[config.mk]
export PLATFORM = ihp-sg13g2
export DESIGN_NAME = satd_ctrl_flat
export DESIGN_NICKNAME = d
export VERILOG_FILES = /design/src/rtl/satd_ctrl_if.sv /design/src/rtl/satd_ctrl.sv /design/src/flat_wrapper.sv
export SDC_FILE = /design/constraint.sdc
export NUM_CORES = 1
export LEC_CHECK = 0
export BUFFER_PORTS_ARGS = -buffer_cell sg13g2_buf_2
export CAP_MARGIN = 20
export CORE_MARGIN = 30
export CORE_UTILIZATION = 55
export CTS_CLUSTER_SIZE = 4
export DETAILED_ROUTE_END_ITERATION = 16
export MAX_ROUTING_LAYER = Metal4
export PLACE_DENSITY = 0.84
export SLEW_MARGIN = 20
export SYNTH_ARGS = -nofsm -noshare
export SYNTH_HDL_FRONTEND = slang
export SYNTH_SLANG_ARGS = --single-unit
[constraint.sdc]
create_clock -name clk -period 3.1 [get_ports clk]
set_input_delay 0.465 -clock clk [delete_from_list [all_inputs] [get_ports clk]]
set_output_delay 0.465 -clock clk [all_outputs]
set_load 0.03 [all_outputs]
[src/rtl/satd_ctrl_if.sv]
// satd_ctrl_if: row-buffer read port and SATD datapath port of the SATD
// sequencing controller.
//   mem_rd_en/mem_addr          controller -> row buffers (read request)
//   mem_org_data/mem_cur_data   row buffers -> controller (1 cycle after read)
//   dp_org/dp_cur/dp_valid/
//   dp_first/dp_last            controller -> SATD datapath (row stream)
//   dp_res/dp_res_valid         SATD datapath -> controller (block result)
// modport master: controller side; modport slave: memory/datapath side.
interface satd_ctrl_if #(
  parameter int ADDR_W = 10,
  parameter int DP_W   = 16
);
  logic              mem_rd_en;
  logic [ADDR_W-1:0] mem_addr;
  logic [63:0]       mem_org_data;
  logic [63:0]       mem_cur_data;
  logic [63:0]       dp_org;
  logic [63:0]       dp_cur;
  logic              dp_valid;
  logic              dp_first;
  logic              dp_last;
  logic [DP_W-1:0]   dp_res;
  logic              dp_res_valid;

  modport master (
    output mem_rd_en, mem_addr, dp_org, dp_cur, dp_valid, dp_first, dp_last,
    input  mem_org_data, mem_cur_data, dp_res, dp_res_valid
  );

  modport slave (
    input  mem_rd_en, mem_addr, dp_org, dp_cur, dp_valid, dp_first, dp_last,
    output mem_org_data, mem_cur_data, dp_res, dp_res_valid
  );
endinterface

[src/rtl/satd_ctrl.sv]
// satd_ctrl: sequences 8x8 blocks from the row buffers into the SATD
// datapath and accumulates a saturating total cost per request.
//   clk, rst           clock, asynchronous active-low reset
//   start              request pulse (sampled in IDLE only)
//   base_addr          row address of block 0 (sampled with start)
//   num_blocks         number of blocks (sampled with start, 0 legal)
//   bus                row-buffer and datapath port (satd_ctrl_if.master)
//   busy               high outside IDLE
//   done               one-cycle completion pulse
//   satd_cost          total cost, valid from done until next start
//   overflow           sticky: accumulator saturated in this request
//   timeout_err        sticky: a block result timed out in this request
module satd_ctrl #(
  parameter int ADDR_W  = 10,
  parameter int DP_W    = 16,
  parameter int ACC_W   = 24,
  parameter int TMO_CYC = 64
) (
  input  logic              clk,
  input  logic              rst,
  input  logic              start,
  input  logic [ADDR_W-1:0] base_addr,
  input  logic [3:0]        num_blocks,
  satd_ctrl_if.master       bus,
  output logic              busy,
  output logic              done,
  output logic [ACC_W-1:0]  satd_cost,
  output logic              overflow,
  output logic              timeout_err
);
  localparam int TMO_W = (TMO_CYC > 1) ? $clog2(TMO_CYC) : 1;
  localparam logic [TMO_W-1:0] TMO_LAST = TMO_W'(TMO_CYC - 1);

  typedef enum logic [2:0] {S_IDLE, S_FETCH, S_DRAIN, S_WAIT, S_DONE} state_e;

  state_e            state_q;
  logic [ADDR_W-1:0] base_q, mem_addr_q;
  logic [3:0]        blk_q, blk_left_q;
  logic [2:0]        row_q;
  logic              drain_q;
  logic [TMO_W-1:0]  tmo_q;
  logic [ACC_W-1:0]  acc_q, satd_cost_q;
  logic              ovf_q, tmo_err_q, busy_q, done_q;
  logic              mem_rd_en_q, rd_first_q, rd_last_q;
  logic              rd_v1_q, rd_f1_q, rd_l1_q;
  logic              dp_valid_q, dp_first_q, dp_last_q;
  logic [63:0]       dp_org_q, dp_cur_q;

  logic [ACC_W:0]    acc_sum_d;
  logic              sat_d;
  logic [ACC_W-1:0]  cost_d;
  logic [ADDR_W-1:0] next_base_d;

  always_comb begin
    acc_sum_d   = {1'b0, acc_q} + (ACC_W+1)'(bus.dp_res);
    sat_d       = bus.dp_res_valid && acc_sum_d[ACC_W];
    cost_d      = acc_q;
    if (bus.dp_res_valid) cost_d = sat_d ? '1 : acc_sum_d[ACC_W-1:0];
    next_base_d = base_q + ADDR_W'({blk_q + 4'd1, 3'b000});
  end

  // The read address is registered and advanced by one per row, so it is
  // reloaded with base + blk*8 whenever a block's FETCH is entered.
  always_ff @(posedge clk or negedge rst) begin
    if (!rst) begin
      state_q     <= S_IDLE;
      base_q      <= '0;
      mem_addr_q  <= '0;
      blk_q       <= '0;
      blk_left_q  <= '0;
      row_q       <= '0;
      drain_q     <= 1'b0;
      tmo_q       <= '0;
      acc_q       <= '0;
      satd_cost_q <= '0;
      ovf_q       <= 1'b0;
      tmo_err_q   <= 1'b0;
      busy_q      <= 1'b0;
      done_q      <= 1'b0;
      mem_rd_en_q <= 1'b0;
      rd_first_q  <= 1'b0;
      rd_last_q   <= 1'b0;
    end else begin
      done_q <= 1'b0;
      case (state_q)
        S_IDLE: begin
          if (start) begin
            base_q     <= base_addr;
            blk_left_q <= num_blocks;
            blk_q      <= '0;
            row_q      <= '0;
            acc_q      <= '0;
            ovf_q      <= 1'b0;
            tmo_err_q  <= 1'b0;
            busy_q     <= 1'b1;
            if (num_blocks == 4'd0) begin
              state_q     <= S_DONE;
              done_q      <= 1'b1;
              satd_cost_q <= '0;
            end else begin
              state_q     <= S_FETCH;
              mem_rd_en_q <= 1'b1;
              rd_first_q  <= 1'b1;
              rd_last_q   <= 1'b0;
              mem_addr_q  <= base_addr;
            end
          end
        end
        S_FETCH: begin
          row_q      <= row_q + 3'd1;
          mem_addr_q <= mem_addr_q + ADDR_W'(1);
          rd_first_q <= 1'b0;
          rd_last_q  <= (row_q == 3'd6);
          if (row_q == 3'd7) begin
            state_q     <= S_DRAIN;
            mem_rd_en_q <= 1'b0;
            rd_last_q   <= 1'b0;
            drain_q     <= 1'b0;
          end
        end
        S_DRAIN: begin
          drain_q <= 1'b1;
          if (drain_q) begin
            state_q <= S_WAIT;
            tmo_q   <= '0;
          end
        end
        S_WAIT: begin
          if (bus.dp_res_valid || tmo_q == TMO_LAST) begin
            acc_q <= cost_d;
            if (sat_d) ovf_q <= 1'b1;
            if (!bus.dp_res_valid) tmo_err_q <= 1'b1;
            blk_left_q <= blk_left_q - 4'd1;
            blk_q      <= blk_q + 4'd1;
            row_q      <= '0;
            if (blk_left_q == 4'd1) begin
              state_q     <= S_DONE;
              done_q      <= 1'b1;
              satd_cost_q <= cost_d;
            end else begin
              state_q     <= S_FETCH;
              mem_rd_en_q <= 1'b1;
              rd_first_q  <= 1'b1;
              mem_addr_q  <= next_base_d;
            end
          end else begin
            tmo_q <= tmo_q + TMO_W'(1);
          end
        end
        S_DONE: begin
          state_q <= S_IDLE;
          busy_q  <= 1'b0;
        end
        default: state_q <= S_IDLE;
      endcase
    end
  end

  // Two-stage row pipeline: read data arrives one cycle after the strobe and
  // is registered once more before it is presented to the datapath.
  always_ff @(posedge clk or negedge rst) begin
    if (!rst) begin
      rd_v1_q    <= 1'b0;
      rd_f1_q    <= 1'b0;
      rd_l1_q    <= 1'b0;
      dp_valid_q <= 1'b0;
      dp_first_q <= 1'b0;
      dp_last_q  <= 1'b0;
      dp_org_q   <= '0;
      dp_cur_q   <= '0;
    end else begin
      rd_v1_q    <= mem_rd_en_q;
      rd_f1_q    <= mem_rd_en_q && rd_first_q;
      rd_l1_q    <= mem_rd_en_q && rd_last_q;
      dp_valid_q <= rd_v1_q;
      dp_first_q <= rd_f1_q;
      dp_last_q  <= rd_l1_q;
      if (rd_v1_q) begin
        dp_org_q <= bus.mem_org_data;
        dp_cur_q <= bus.mem_cur_data;
      end
    end
  end

  assign bus.mem_rd_en = mem_rd_en_q;
  assign bus.mem_addr  = mem_addr_q;
  assign bus.dp_org    = dp_org_q;
  assign bus.dp_cur    = dp_cur_q;
  assign bus.dp_valid  = dp_valid_q;
  assign bus.dp_first  = dp_first_q;
  assign bus.dp_last   = dp_last_q;
  assign busy          = busy_q;
  assign done          = done_q;
  assign satd_cost     = satd_cost_q;
  assign overflow      = ovf_q;
  assign timeout_err   = tmo_err_q;
endmodule

[src/flat_wrapper.sv]
// flat-port wrapper written by rule: the top's interface ports become plain ports
module satd_ctrl_flat 
#(
  parameter int ADDR_W  = 10,
  parameter int DP_W    = 16,
  parameter int ACC_W   = 24,
  parameter int TMO_CYC = 64
)
  (clk, rst, start, base_addr, num_blocks, busy, done, satd_cost, overflow, timeout_err, bus_mem_rd_en, bus_mem_addr, bus_dp_org, bus_dp_cur, bus_dp_valid, bus_dp_first, bus_dp_last, bus_mem_org_data, bus_mem_cur_data, bus_dp_res, bus_dp_res_valid);
  satd_ctrl_if #(.ADDR_W(ADDR_W), .DP_W(DP_W)) bus_i ();
  input  logic clk;
  input  logic rst;
  input  logic start;
  input  logic [ADDR_W-1:0] base_addr;
  input  logic [3:0] num_blocks;
  output logic busy;
  output logic done;
  output logic [ACC_W-1:0] satd_cost;
  output logic overflow;
  output logic timeout_err;
  output wire logic [$bits(bus_i.mem_rd_en)-1:0] bus_mem_rd_en;
  output wire logic [$bits(bus_i.mem_addr)-1:0] bus_mem_addr;
  output wire logic [$bits(bus_i.dp_org)-1:0] bus_dp_org;
  output wire logic [$bits(bus_i.dp_cur)-1:0] bus_dp_cur;
  output wire logic [$bits(bus_i.dp_valid)-1:0] bus_dp_valid;
  output wire logic [$bits(bus_i.dp_first)-1:0] bus_dp_first;
  output wire logic [$bits(bus_i.dp_last)-1:0] bus_dp_last;
  input wire logic [$bits(bus_i.mem_org_data)-1:0] bus_mem_org_data;
  input wire logic [$bits(bus_i.mem_cur_data)-1:0] bus_mem_cur_data;
  input wire logic [$bits(bus_i.dp_res)-1:0] bus_dp_res;
  input wire logic [$bits(bus_i.dp_res_valid)-1:0] bus_dp_res_valid;
  assign bus_mem_rd_en = bus_i.mem_rd_en;
  assign bus_mem_addr = bus_i.mem_addr;
  assign bus_dp_org = bus_i.dp_org;
  assign bus_dp_cur = bus_i.dp_cur;
  assign bus_dp_valid = bus_i.dp_valid;
  assign bus_dp_first = bus_i.dp_first;
  assign bus_dp_last = bus_i.dp_last;
  assign bus_i.mem_org_data = bus_mem_org_data;
  assign bus_i.mem_cur_data = bus_mem_cur_data;
  assign bus_i.dp_res = bus_dp_res;
  assign bus_i.dp_res_valid = bus_dp_res_valid;
  satd_ctrl #(.ADDR_W(ADDR_W), .DP_W(DP_W), .ACC_W(ACC_W), .TMO_CYC(TMO_CYC)) u_core (.clk(clk), .rst(rst), .start(start), .base_addr(base_addr), .num_blocks(num_blocks), .bus(bus_i), .busy(busy), .done(done), .satd_cost(satd_cost), .overflow(overflow), .timeout_err(timeout_err));
endmodule
==> results of run 1 <==
[state kept, by name, indices dropped and copies added, names as in the netlist, 3 cells and up]
signal               count
u_core.acc_q            24
u_core.base_q           10
u_core.blk_left_q        4
u_core.blk_q             4
u_core.bus.dp_cur       64
u_core.bus.dp_org       64
u_core.bus.mem_addr     10
u_core.row_q             3
u_core.satd_cost        24
u_core.state_q           3
u_core.tmo_q             6
[report_power, final]
group	internal (mW)	total, mW	switching (mW)
clock	3.76	5.07	1.31
sequential	5.10	5.52	0.418
combinational	1.21	3.10	1.89
total	10.1	13.7	3.62
[metrics by stage]
stage / std cells / power, mW / util (%) / worst slack, ps / hold slack [ps]
after CTS: 1488 / 13.7 / 73.9 / 751 / 184
after detailed placement: 1406 / 8.47 / 63.8 / 559 / 186
after global placement: 1406 / 8.38 / 63.8 / 637 / 184
after global routing: 1488 / 14.1 / 73.9 / 541 / 188
final: 1488 / 13.7 / 73.9 / 708 / 190
after floorplan: 1055 / 7.41 / - / 1170 / 184
[routing by layer]
metal | GRT usage (%) | vias to the layer above | part of all wire, %
Metal1 | - | 4717 | -
Metal2 | 27.1 | 4806 | 49
Metal3 | 19.5 | 276 | 48
Metal4 | 0.307 | 0 | 2.9
Metal5 | - | - | 0
[cells by family (layout without fill, tap and decap cells)]
kind of cell    count (synthesis)  count (layout)
simple gates                  298             298
mux                           141             141
buf+inv                       121             554
flops                         230             230
compound gates                229             229
xor+xnor                       36              36
[placed cells by master (no fill, tap or decap), drive strengths merged]
cell type and instances:
nor2b 7, o21ai 108, buf 512, a221oi 17, a21oi 73, nor2 86, a22oi 16, and2 23
xnor2 21, nor3 33, dfrbpq 230, and3 4, a21o 15, nand3 25, and4 3, xor2 15
nor4 8, or2 12, or3 5, mux2 141, nand4 8, nand2 69, nand2b 12, inv 42
or4 3
[layout make-up]
class,instances,area share [%]
clock buffers,81,13.6
clock inverters,1,0.0271
inverters,41,0.839
multi-input cells,704,29.5
flip-flops and latches,230,42.0
repair buffers,431,13.9
[final timing paths]
path,start,end,slack [ps],depth (start not counted)
max in group asynchronous,rst,u_core.bus.dp_cur[31],1810,5
hold / removal,u_core.rd_f1_q,u_core.bus.dp_first,190,0
setup / recovery,u_core.acc_q[5],u_core.acc_q[19],710,12
setup reg to reg,u_core.acc_q[5],u_core.acc_q[19],710,12
min in group asynchronous,rst,u_core.bus.dp_org[28],320,1
hold reg to reg,u_core.rd_f1_q,u_core.bus.dp_first,190,0
==> impl_metrics.json, run 1 <==
{
  "ios": 332,
  "metal4_length_mm": 1.68,
  "syn-cell-area_sq_um": 20400,
  "routed-wl-metal3_mm": 27.7,
  "path_clk_slew_ps": 20,
  "wl_metal2_mm": 28.5,
  "cts_resized": 0,
  "report.final.slew_viol_count": 0,
  "path_delay_family": "compound AO/OA/AOI/OAI gates",
  "htreeDepth": 4,
  "grt_pass1_vias": 9866,
  "cts_buffers": 75,
  "synthMuxAreaShare_pct": 12.5,
  "area_delta_synth_final_pct": 31.5,
  "stdcell_area_sq_um": 26800,
  "layout-drive-gt1-share_pct": 28.9,
  "numPortBuffers": 331,
  "fill_cells": 1365,
  "tightest_slew_ps": 435,
  "routabilityCongestion": 0.825,
  "critPathMaxStageDelay_ps": 380,
  "crit_required_ps": 3360,
  "start_kind": "flip-flop",
  "syn_avg_cell_area_sq_um": 19.3,
  "drt-pass1-iter-count": 5,
  "tns_ps": 0,
  "synth_xor_xnor_area_share_pct": 2.56,
  "ctsHoldBuffers": 0,
  "fp.dieH_microns": 253,
  "grt_setup_unrepaired": "false",
  "ys_seq_area_share_pct": 55.3,
  "clock-sinks": 230,
  "grt_pass1_wl_mm": 83.5,
  "cts_buffer_depth": 3,
  "yosysUniqueCellTypes": 35,
  "ir_drop_v": 0.0119,
  "finalCritPeriodShare_pct": 77.1,
  "drt_iter0_drc": 767,
  "multiInputGateArea_sq_um": 7920,
  "synth_comb_area_leader": "simple AND/OR/NAND/NOR gates",
  "rows": 50,
  "tap_cells": 0,
  "crit_fanout": 8,
  "p_per_area_nw_per_um2": 511,
  "initial_core_util_pct": 56.2,
  "drt_wl_total_mm": 57.9,
  "placed_area_sq_um": 23100,
  "crit_chain": "buf_1 -> a21o_1 -> a221oi_1 -> nor2b_1 -> o21ai_1 -> a221oi_1 -> buf_1 -> o21ai_1 -> buf_1 -> and2_1 -> nor2b_1 -> nor3_1",
  "clock.fmax_ghz": 0.418,
  "grt_use_total_pct": 15.9,
  "via_count": 9799,
  "hold_class": "flip-flop to flip-flop",
  "die_area_sq_um": 63800,
  "synthesis.instances": 1055,
  "violations": "fanout limit",
  "drv_fanout": 1,
  "synth_fp_nets": 1217,
  "ff_latch_area_sq_um": 11300,
  "cp_common_cell": "buf_1",
  "fin_skew_ps": 8.19,
  "worst-setup-path-type": "flip-flop to flip-flop",
  "postRouteAntennaNets": 0,
  "coreArea_sq_um": 36300,
  "synth_common_cells": "dfrbpq_1, mux2_1, o21ai_1, nor2_1, a21oi_1",
  "wire_per_inst_microns": 38.9,
  "grt-ovfl-total": 0,
  "synth_compound_area_share_pct": 11.1,
  "drc_errors": 0,
  "yosysWarnings": 1,
  "yosys.area.top_type": "dfrbpq_1",
  "period_needed_ps": 2390,
  "synth_top_area_share_pct": 55.3,
  "root_buffer": "buf_8",
  "synth-seq-cells": 230,
  "clock_latency_ps": 390,
  "drv_cap": 0,
  "synthTopCellsByArea": "dfrbpq_1, mux2_1, o21ai_1",
  "nNetsFinal": 1645,
  "postCtsSetupBuffers": 0,
  "yosysMostFrequentCell": "dfrbpq_1",
  "status": "complete, but fails checks",
  "synth_simple_gate_area_share_pct": 12.7,
  "worstSetupEndpointType": "flip-flop",
  "slowest_stage": "o21ai_1",
  "setup_viol": 0,
  "antenna_found_initial": 0,
  "hold_viol": 0,
  "grt_max_degree": 17,
  "crit_buf_inv": 3,
  "post-dp-hpwl_mm": 41.3,
  "slew_headroom_pct": 82.7,
  "worstPathArrival_ps": 2650,
  "synthFlopType": "dfrbpq_1",
  "leakage_nw": 872,
  "die_x_microns": 253,
  "diodes": 0,
  "cts_tree": "built",
  "avgViaCountPerCell": 6.59
}
Power figures use the tool's default switching activity.
==> inputs of run 2 (changes only) <==
Settings changed: CORE_UTILIZATION 55 to 48, PLACE_DENSITY 0.84 to 0.78.
Clock period 3.1 ns to 2 ns, I/O delays scaled along.
==> run 2 against run 1 <==
Against the previous run:
- the run still ends with fanout limit unresolved
- sequential share of layout area decreased by 0.45 points
- die area is 11% higher
- sequential cell count stayed put
- total power increased by 54%
- hold slack worse by 84 ps
- clock skew increased by 8.6 ps
- design area grew 1.1%
- maximum frequency up 29%
- routed wire length down 4.4%
- sequential power increased by 54%
- cell count increased by 2.4%
- combinational power is 53% higher
==> impl_metrics.json, run 2 (synthesis gave the netlist of run 1 again) <==
{
  "regToRegEndpoint": "u_core.satd_cost[17]",
  "worst-setup-path-type": "flip-flop to flip-flop",
  "final_cell_mix": "buf_2, dfrbpq_1, mux2_1",
  "drt-pass1-iter-count": 5,
  "numPortBuffers": 331,
  "dp_slack_ps": -34.5,
  "cts_buffers": 75,
  "post-dp-hpwl_mm": 41.8,
  "finalCritPeriodShare_pct": 92.7,
  "grt_use_total_pct": 13.6,
  "report.final.slew_viol_count": 0,
  "r2r-start": "u_core.acc_q[8]",
  "die_area_sq_um": 70800,
  "cts_buffer_depth": 3,
  "coreArea_sq_um": 41900,
  "avgViaCountPerCell": 6.37,
  "via_count": 9704,
  "htreeDepth": 4,
  "tap_cells": 0,
  "postRouteAntennaNets": 0,
  "routed-wl-metal3_mm": 26.6,
  "initial_core_util_pct": 48.6,
  "p_per_area_nw_per_um2": 779,
  "final_common_cell": "buf_2",
  "nNetsFinal": 1680,
  "clock.fmax_ghz": 0.540,
  "drv_fanout": 1,
  "status": "complete, but fails checks",
  "metal4_length_mm": 1.43,
  "crit_start": "u_core.acc_q[8]",
  "stdcell_area_sq_um": 27100,
  "start_kind": "flip-flop",
  "clock_latency_ps": 390,
  "setup_viol": 0,
  "slew_headroom_pct": 87.5,
  "hold_viol": 0,
  "p_total_mw": 21.1,
  "dp.cells": 1438,
  "wire_per_inst_microns": 36.3,
  "ff_latch_area_sq_um": 11300,
  "grt_max_degree": 17,
  "rows": 54,
  "violations": "fanout limit",
  "drt_iter0_drc": 496,
  "crit_required_ps": 2250,
  "multiInputGateArea_sq_um": 7930,
  "tightest_slew_ps": 314,
  "hold_class": "input pin to flip-flop",
  "min_delay_path_depth": 2,
  "worstPathArrival_ps": 2100,
  "root_buffer": "buf_8",
  "fill_cells": 1874,
  "grt_pass1_vias": 9838,
  "fin_skew_ps": 16.8,
  "hold_path.startpoint": "bus_mem_org_data[45]",
  "grt-ovfl-total": 0,
  "wl_metal2_mm": 27.3,
  "stdcell_count": 1523,
  "routabilityCongestion": 0.842,
  "die_x_microns": 266,
  "clock-sinks": 230,
  "leakage_nw": 1190,
  "drc_errors": 0,
  "layout_setup_ws_ps": 146,
  "ctsHoldBuffers": 0,
  "crit_fanout": 7,
  "period_needed_ps": 1850,
  "ios": 332,
  "drt_wl_total_mm": 55.3,
  "worstSetupEndpointType": "flip-flop",
  "antenna_found_initial": 0,
  "diodes": 0,
  "cts_tree": "built",
  "placed_area_sq_um": 23400,
  "drv_cap": 0,
  "ir_drop_v": 0.00750,
  "min_to": "u_core.bus.dp_org[45]",
  "layout-drive-gt1-share_pct": 29.2,
  "fp.dieH_microns": 266,
  "ff2ff_setup_slack_ps": 150,
  "fin_util_pct": 64.7,
  "grt_pass1_wl_mm": 78.3,
  "path_clk_slew_ps": 20,
  "area_delta_synth_final_pct": 33.0,
  "r2r_cells": 12
}
-- run 2: cell types whose count changed in the layout (fill, tap and decap cells not counted) --
cell      change
buf_1        +26
dfrbpq_1      -4
buf_4         +2
buf_8         +1
nor2_1        -1
nor2_2        +1
dfrbpq_2      +4
buf_2         +6
-- run 2: area by class of cell --
cell class                 instances  area share, %
timing repair buffer             466           14.9
multi-input combinational        704           29.2
sequential                       230           41.6
inverter                          41          0.830
clock inverter                     1         0.0268
clock buffer                      81           13.5
-- run 2: layer usage --
metal   up-vias  global-route usage (%)  share of wire [%]
Metal5        -                       -                  0
Metal1     4807                       -                  -
Metal4        0                   0.303                2.6
Metal3      225                    16.7                 48
Metal2     4672                    23.1                 49
-- run 2: power by group --
| group | internal [mW] | switching, mW |
|---|---|---|
| Combinational | 1.90 | 2.84 |
| Sequential | 7.91 | 0.614 |
| Clock | 5.82 | 2.02 |
| Total | 15.6 | 5.47 |
-- run 2: worst max-delay path by stage --
stage | endpoint | slack (ps) | cells past startpoint
4_1_cts | u_core.satd_cost[7] | 110 | 12
6_report | u_core.satd_cost[17] | 150 | 12
3_5_place_dp | u_core.satd_cost[7] | -30 | 13
3_3_place_gp | u_core.satd_cost[6] | 20 | 13
5_1_grt | u_core.acc_q[12] | -10 | 11
2_1_floorplan | u_core.acc_q[13] | 230 | 13
-- run 2: what timing repair did --
| action | 4_1_cts | 5_1_grt |
|---|---|---|
| setup buffers | 0 | 3 |
| endpoints found under the setup margin | 0 | 22 |
| gates resized for setup | 0 | 7 |
-- run 2: through the flow --
stage	hold slack (ps)	TNS, ps
final	106	0
after global routing	54.8	-16.4
after CTS	62.8	0
after detailed placement	186	-216
after global placement	185	0
after floorplan	184	0
-- run 2: worst max-delay path, cell delays in order, from the launching register on --
cell and delay, ps:
dfrbpq_1 240, or2_1 120, nand4_1 150, nor4_2 170, o21ai_1 120, a221oi_1 180
buf_1 120, buf_1 120, nor2_2 90, nor2_2 140, buf_1 130, o21ai_1 90
o21ai_1 50
==> inputs of run 3 (changes only) <==
Settings changed: SETUP_SLACK_MARGIN set to 0.5.
==> run 3 against run 2 <==
Against the previous run:
- the run still ends with fanout limit unresolved
- first-iteration DRC count is 20% higher
- clock power is essentially flat
- non-clock buffer count grew 41
- register-to-register slack about the same
- cell count increased by 2.7%
- worst setup slack better by 10 ps
- critical path depth unchanged
- sequential share of layout area decreased by 1.0 points
- clock skew fell by 7.9 ps
- sequential power is essentially flat
- largest cell class unchanged
- highest routed layer unchanged
==> impl_metrics.json, run 3 (synthesis gave the netlist of run 1 again) <==
{
  "status": "complete, but fails checks",
  "violations": "fanout limit",
  "ios": 332,
  "ctsHoldBuffers": 0,
  "final_common_cell": "buf_2",
  "final_cell_mix": "buf_2, dfrbpq_1, mux2_1",
  "p_total_mw": 21.3,
  "holdWs_ps": 109,
  "numPortBuffers": 331,
  "path_clk_slew_ps": 20,
  "clock.fmax_ghz": 0.543,
  "ff2ff_setup_slack_ps": 160,
  "placed_area_sq_um": 23400,
  "r2r_cells": 12,
  "fp.dieH_microns": 266,
  "start_kind": "flip-flop",
  "postRouteAntennaNets": 0,
  "clock_latency_ps": 380,
  "ir_drop_v": 0.0140,
  "grt_pass1_vias": 10100,
  "report.final.slew_viol_count": 0,
  "cts_tree": "built",
  "min_to": "u_core.bus.dp_org[54]",
  "leakage_nw": 1170,
  "die_x_microns": 266,
  "fill_cells": 1783,
  "min_delay_path_depth": 2,
  "drc_errors": 0,
  "grt-ovfl-total": 0,
  "hold_viol": 0,
  "r2r-start": "u_core.acc_q[6]",
  "hold_class": "input pin to flip-flop",
  "cts_buffer_depth": 3,
  "diodes": 0,
  "coreArea_sq_um": 41900,
  "cts_buffers": 75,
  "crit_chain": "xnor2_1 -> or4_1 -> nor3_2 -> o21ai_1 -> a221oi_1 -> buf_2 -> buf_8 -> nor2_2 -> buf_1 -> nor2_2 -> nand3_1 -> a221oi_1",
  "critPathMaxStageDelay_ps": 220,
  "clock-sinks": 230,
  "period_needed_ps": 1840,
  "tightest_slew_ps": 290,
  "slowest_stage": "or4_1",
  "tap_cells": 0,
  "setup_viol": 0,
  "regToRegEndpoint": "u_core.acc_q[18]",
  "drt_iter0_drc": 597,
  "worstSetupEndpointType": "flip-flop",
  "dp_slack_ps": 13.5,
  "slew_headroom_pct": 88.4,
  "fin_util_pct": 66.4,
  "die_area_sq_um": 70800,
  "post-dp-hpwl_mm": 41.5,
  "initial_core_util_pct": 48.6,
  "drt-pass1-iter-count": 4,
  "crit_buf_inv": 3,
  "avgViaCountPerCell": 6.46,
  "grt_use_total_pct": 14.2,
  "hold_path.startpoint": "bus_mem_org_data[54]",
  "wire_per_inst_microns": 37.0,
  "stdcell_count": 1564,
  "crit_required_ps": 2230,
  "grt_pass1_wl_mm": 81.7,
  "stdcell_area_sq_um": 27900,
  "via_count": 10100,
  "routabilityCongestion": 0.827,
  "area_delta_synth_final_pct": 36.6,
  "root_buffer": "buf_8",
  "tns_ps": 0,
  "grt_max_degree": 17,
  "drt_wl_total_mm": 57.8,
  "dp.cells": 1432,
  "layout-drive-gt1-share_pct": 33.9,
  "nNetsFinal": 1721,
  "path_delay_family": "simple AND/OR/NAND/NOR gates",
  "worstPathArrival_ps": 2070,
  "finalCritPeriodShare_pct": 92.2,
  "crit_fanout": 4,
  "worst-setup-path-type": "flip-flop to flip-flop",
  "antenna_found_initial": 0,
  "grt_setup_unrepaired": "true",
  "drv_fanout": 1,
  "fin_skew_ps": 8.87,
  "layout_setup_ws_ps": 157,
  "p_per_area_nw_per_um2": 766,
  "drv_cap": 0,
  "htreeDepth": 4,
  "rows": 54
}
## run 3: cell types whose count changed in the layout (fill, tap and decap cells not counted), moves of 7 or more
cell,delta
dfrbpq_1,-9
buf_8,+9
a21oi_2,+12
nor2_2,+19
buf_2,+17
nor3_1,-7
a21oi_1,-12
buf_1,+14
nor3_2,+7
dfrbpq_2,+9
nor2_1,-19
## run 3: area by class of cell
| class | instances | area [sq um] | share of cell area [%] |
|---|---|---|---|
| Sequential cell | 230 | 11300 | 40.5 |
| Inverter | 41 | 225 | 0.808 |
| Multi-Input combinational cell | 704 | 8170 | 29.3 |
| Timing Repair Buffer | 507 | 4510 | 16.2 |
| Clock inverter | 1 | 7.26 | 0.0261 |
| Clock buffer | 81 | 3650 | 13.1 |
## run 3: worst reg2reg max path: stages (launching register included)
cell,delay (ps)
dfrbpq_2,200
xnor2_1,100
or4_1,220
nor3_2,130
o21ai_1,110
a221oi_1,200
buf_2,150
buf_8,80
nor2_2,50
buf_1,90
nor2_2,100
nand3_1,100
a221oi_1,160
## run 3: worst max path at each step
| stage | from | to | slack (ps) | depth (start not counted) |
|---|---|---|---|---|
| after detailed placement | bus_dp_res[6] | u_core.acc_q[21] | 10 | 12 |
| after global placement | bus_dp_res[6] | u_core.satd_cost[22] | 50 | 11 |
| after floorplan | bus_dp_res[6] | u_core.acc_q[13] | 240 | 13 |
| after global routing | u_core.acc_q[12] | u_core.acc_q[18] | 40 | 12 |
| after CTS | u_core.acc_q[6] | u_core.acc_q[21] | 200 | 11 |
| final | u_core.acc_q[6] | u_core.acc_q[18] | 160 | 12 |
## run 3: what timing repair did
item,4_1_cts,5_1_grt
setup buffers,29,21
resized for setup,54,33
pin swaps,40,29
endpoints found under the setup margin,61,69
gates cloned,0,0
## run 3: per-layer routing
layer	wire length, microns	global-route usage, %	part of all wire (%)	vias to the layer above
Metal5	0	-	0	-
Metal3	27000	16.7	47	324
Metal1	-	-	-	4879
Metal2	28700	24.8	50	4900
Metal4	2130	0.353	3.7	0
## run 3: power breakdown
part	total [mW]	switching, mW	internal (mW)
clock network	7.87	2.04	5.82
registers	8.55	0.635	7.92
logic	4.91	2.93	1.99
total	21.3	5.60	15.7
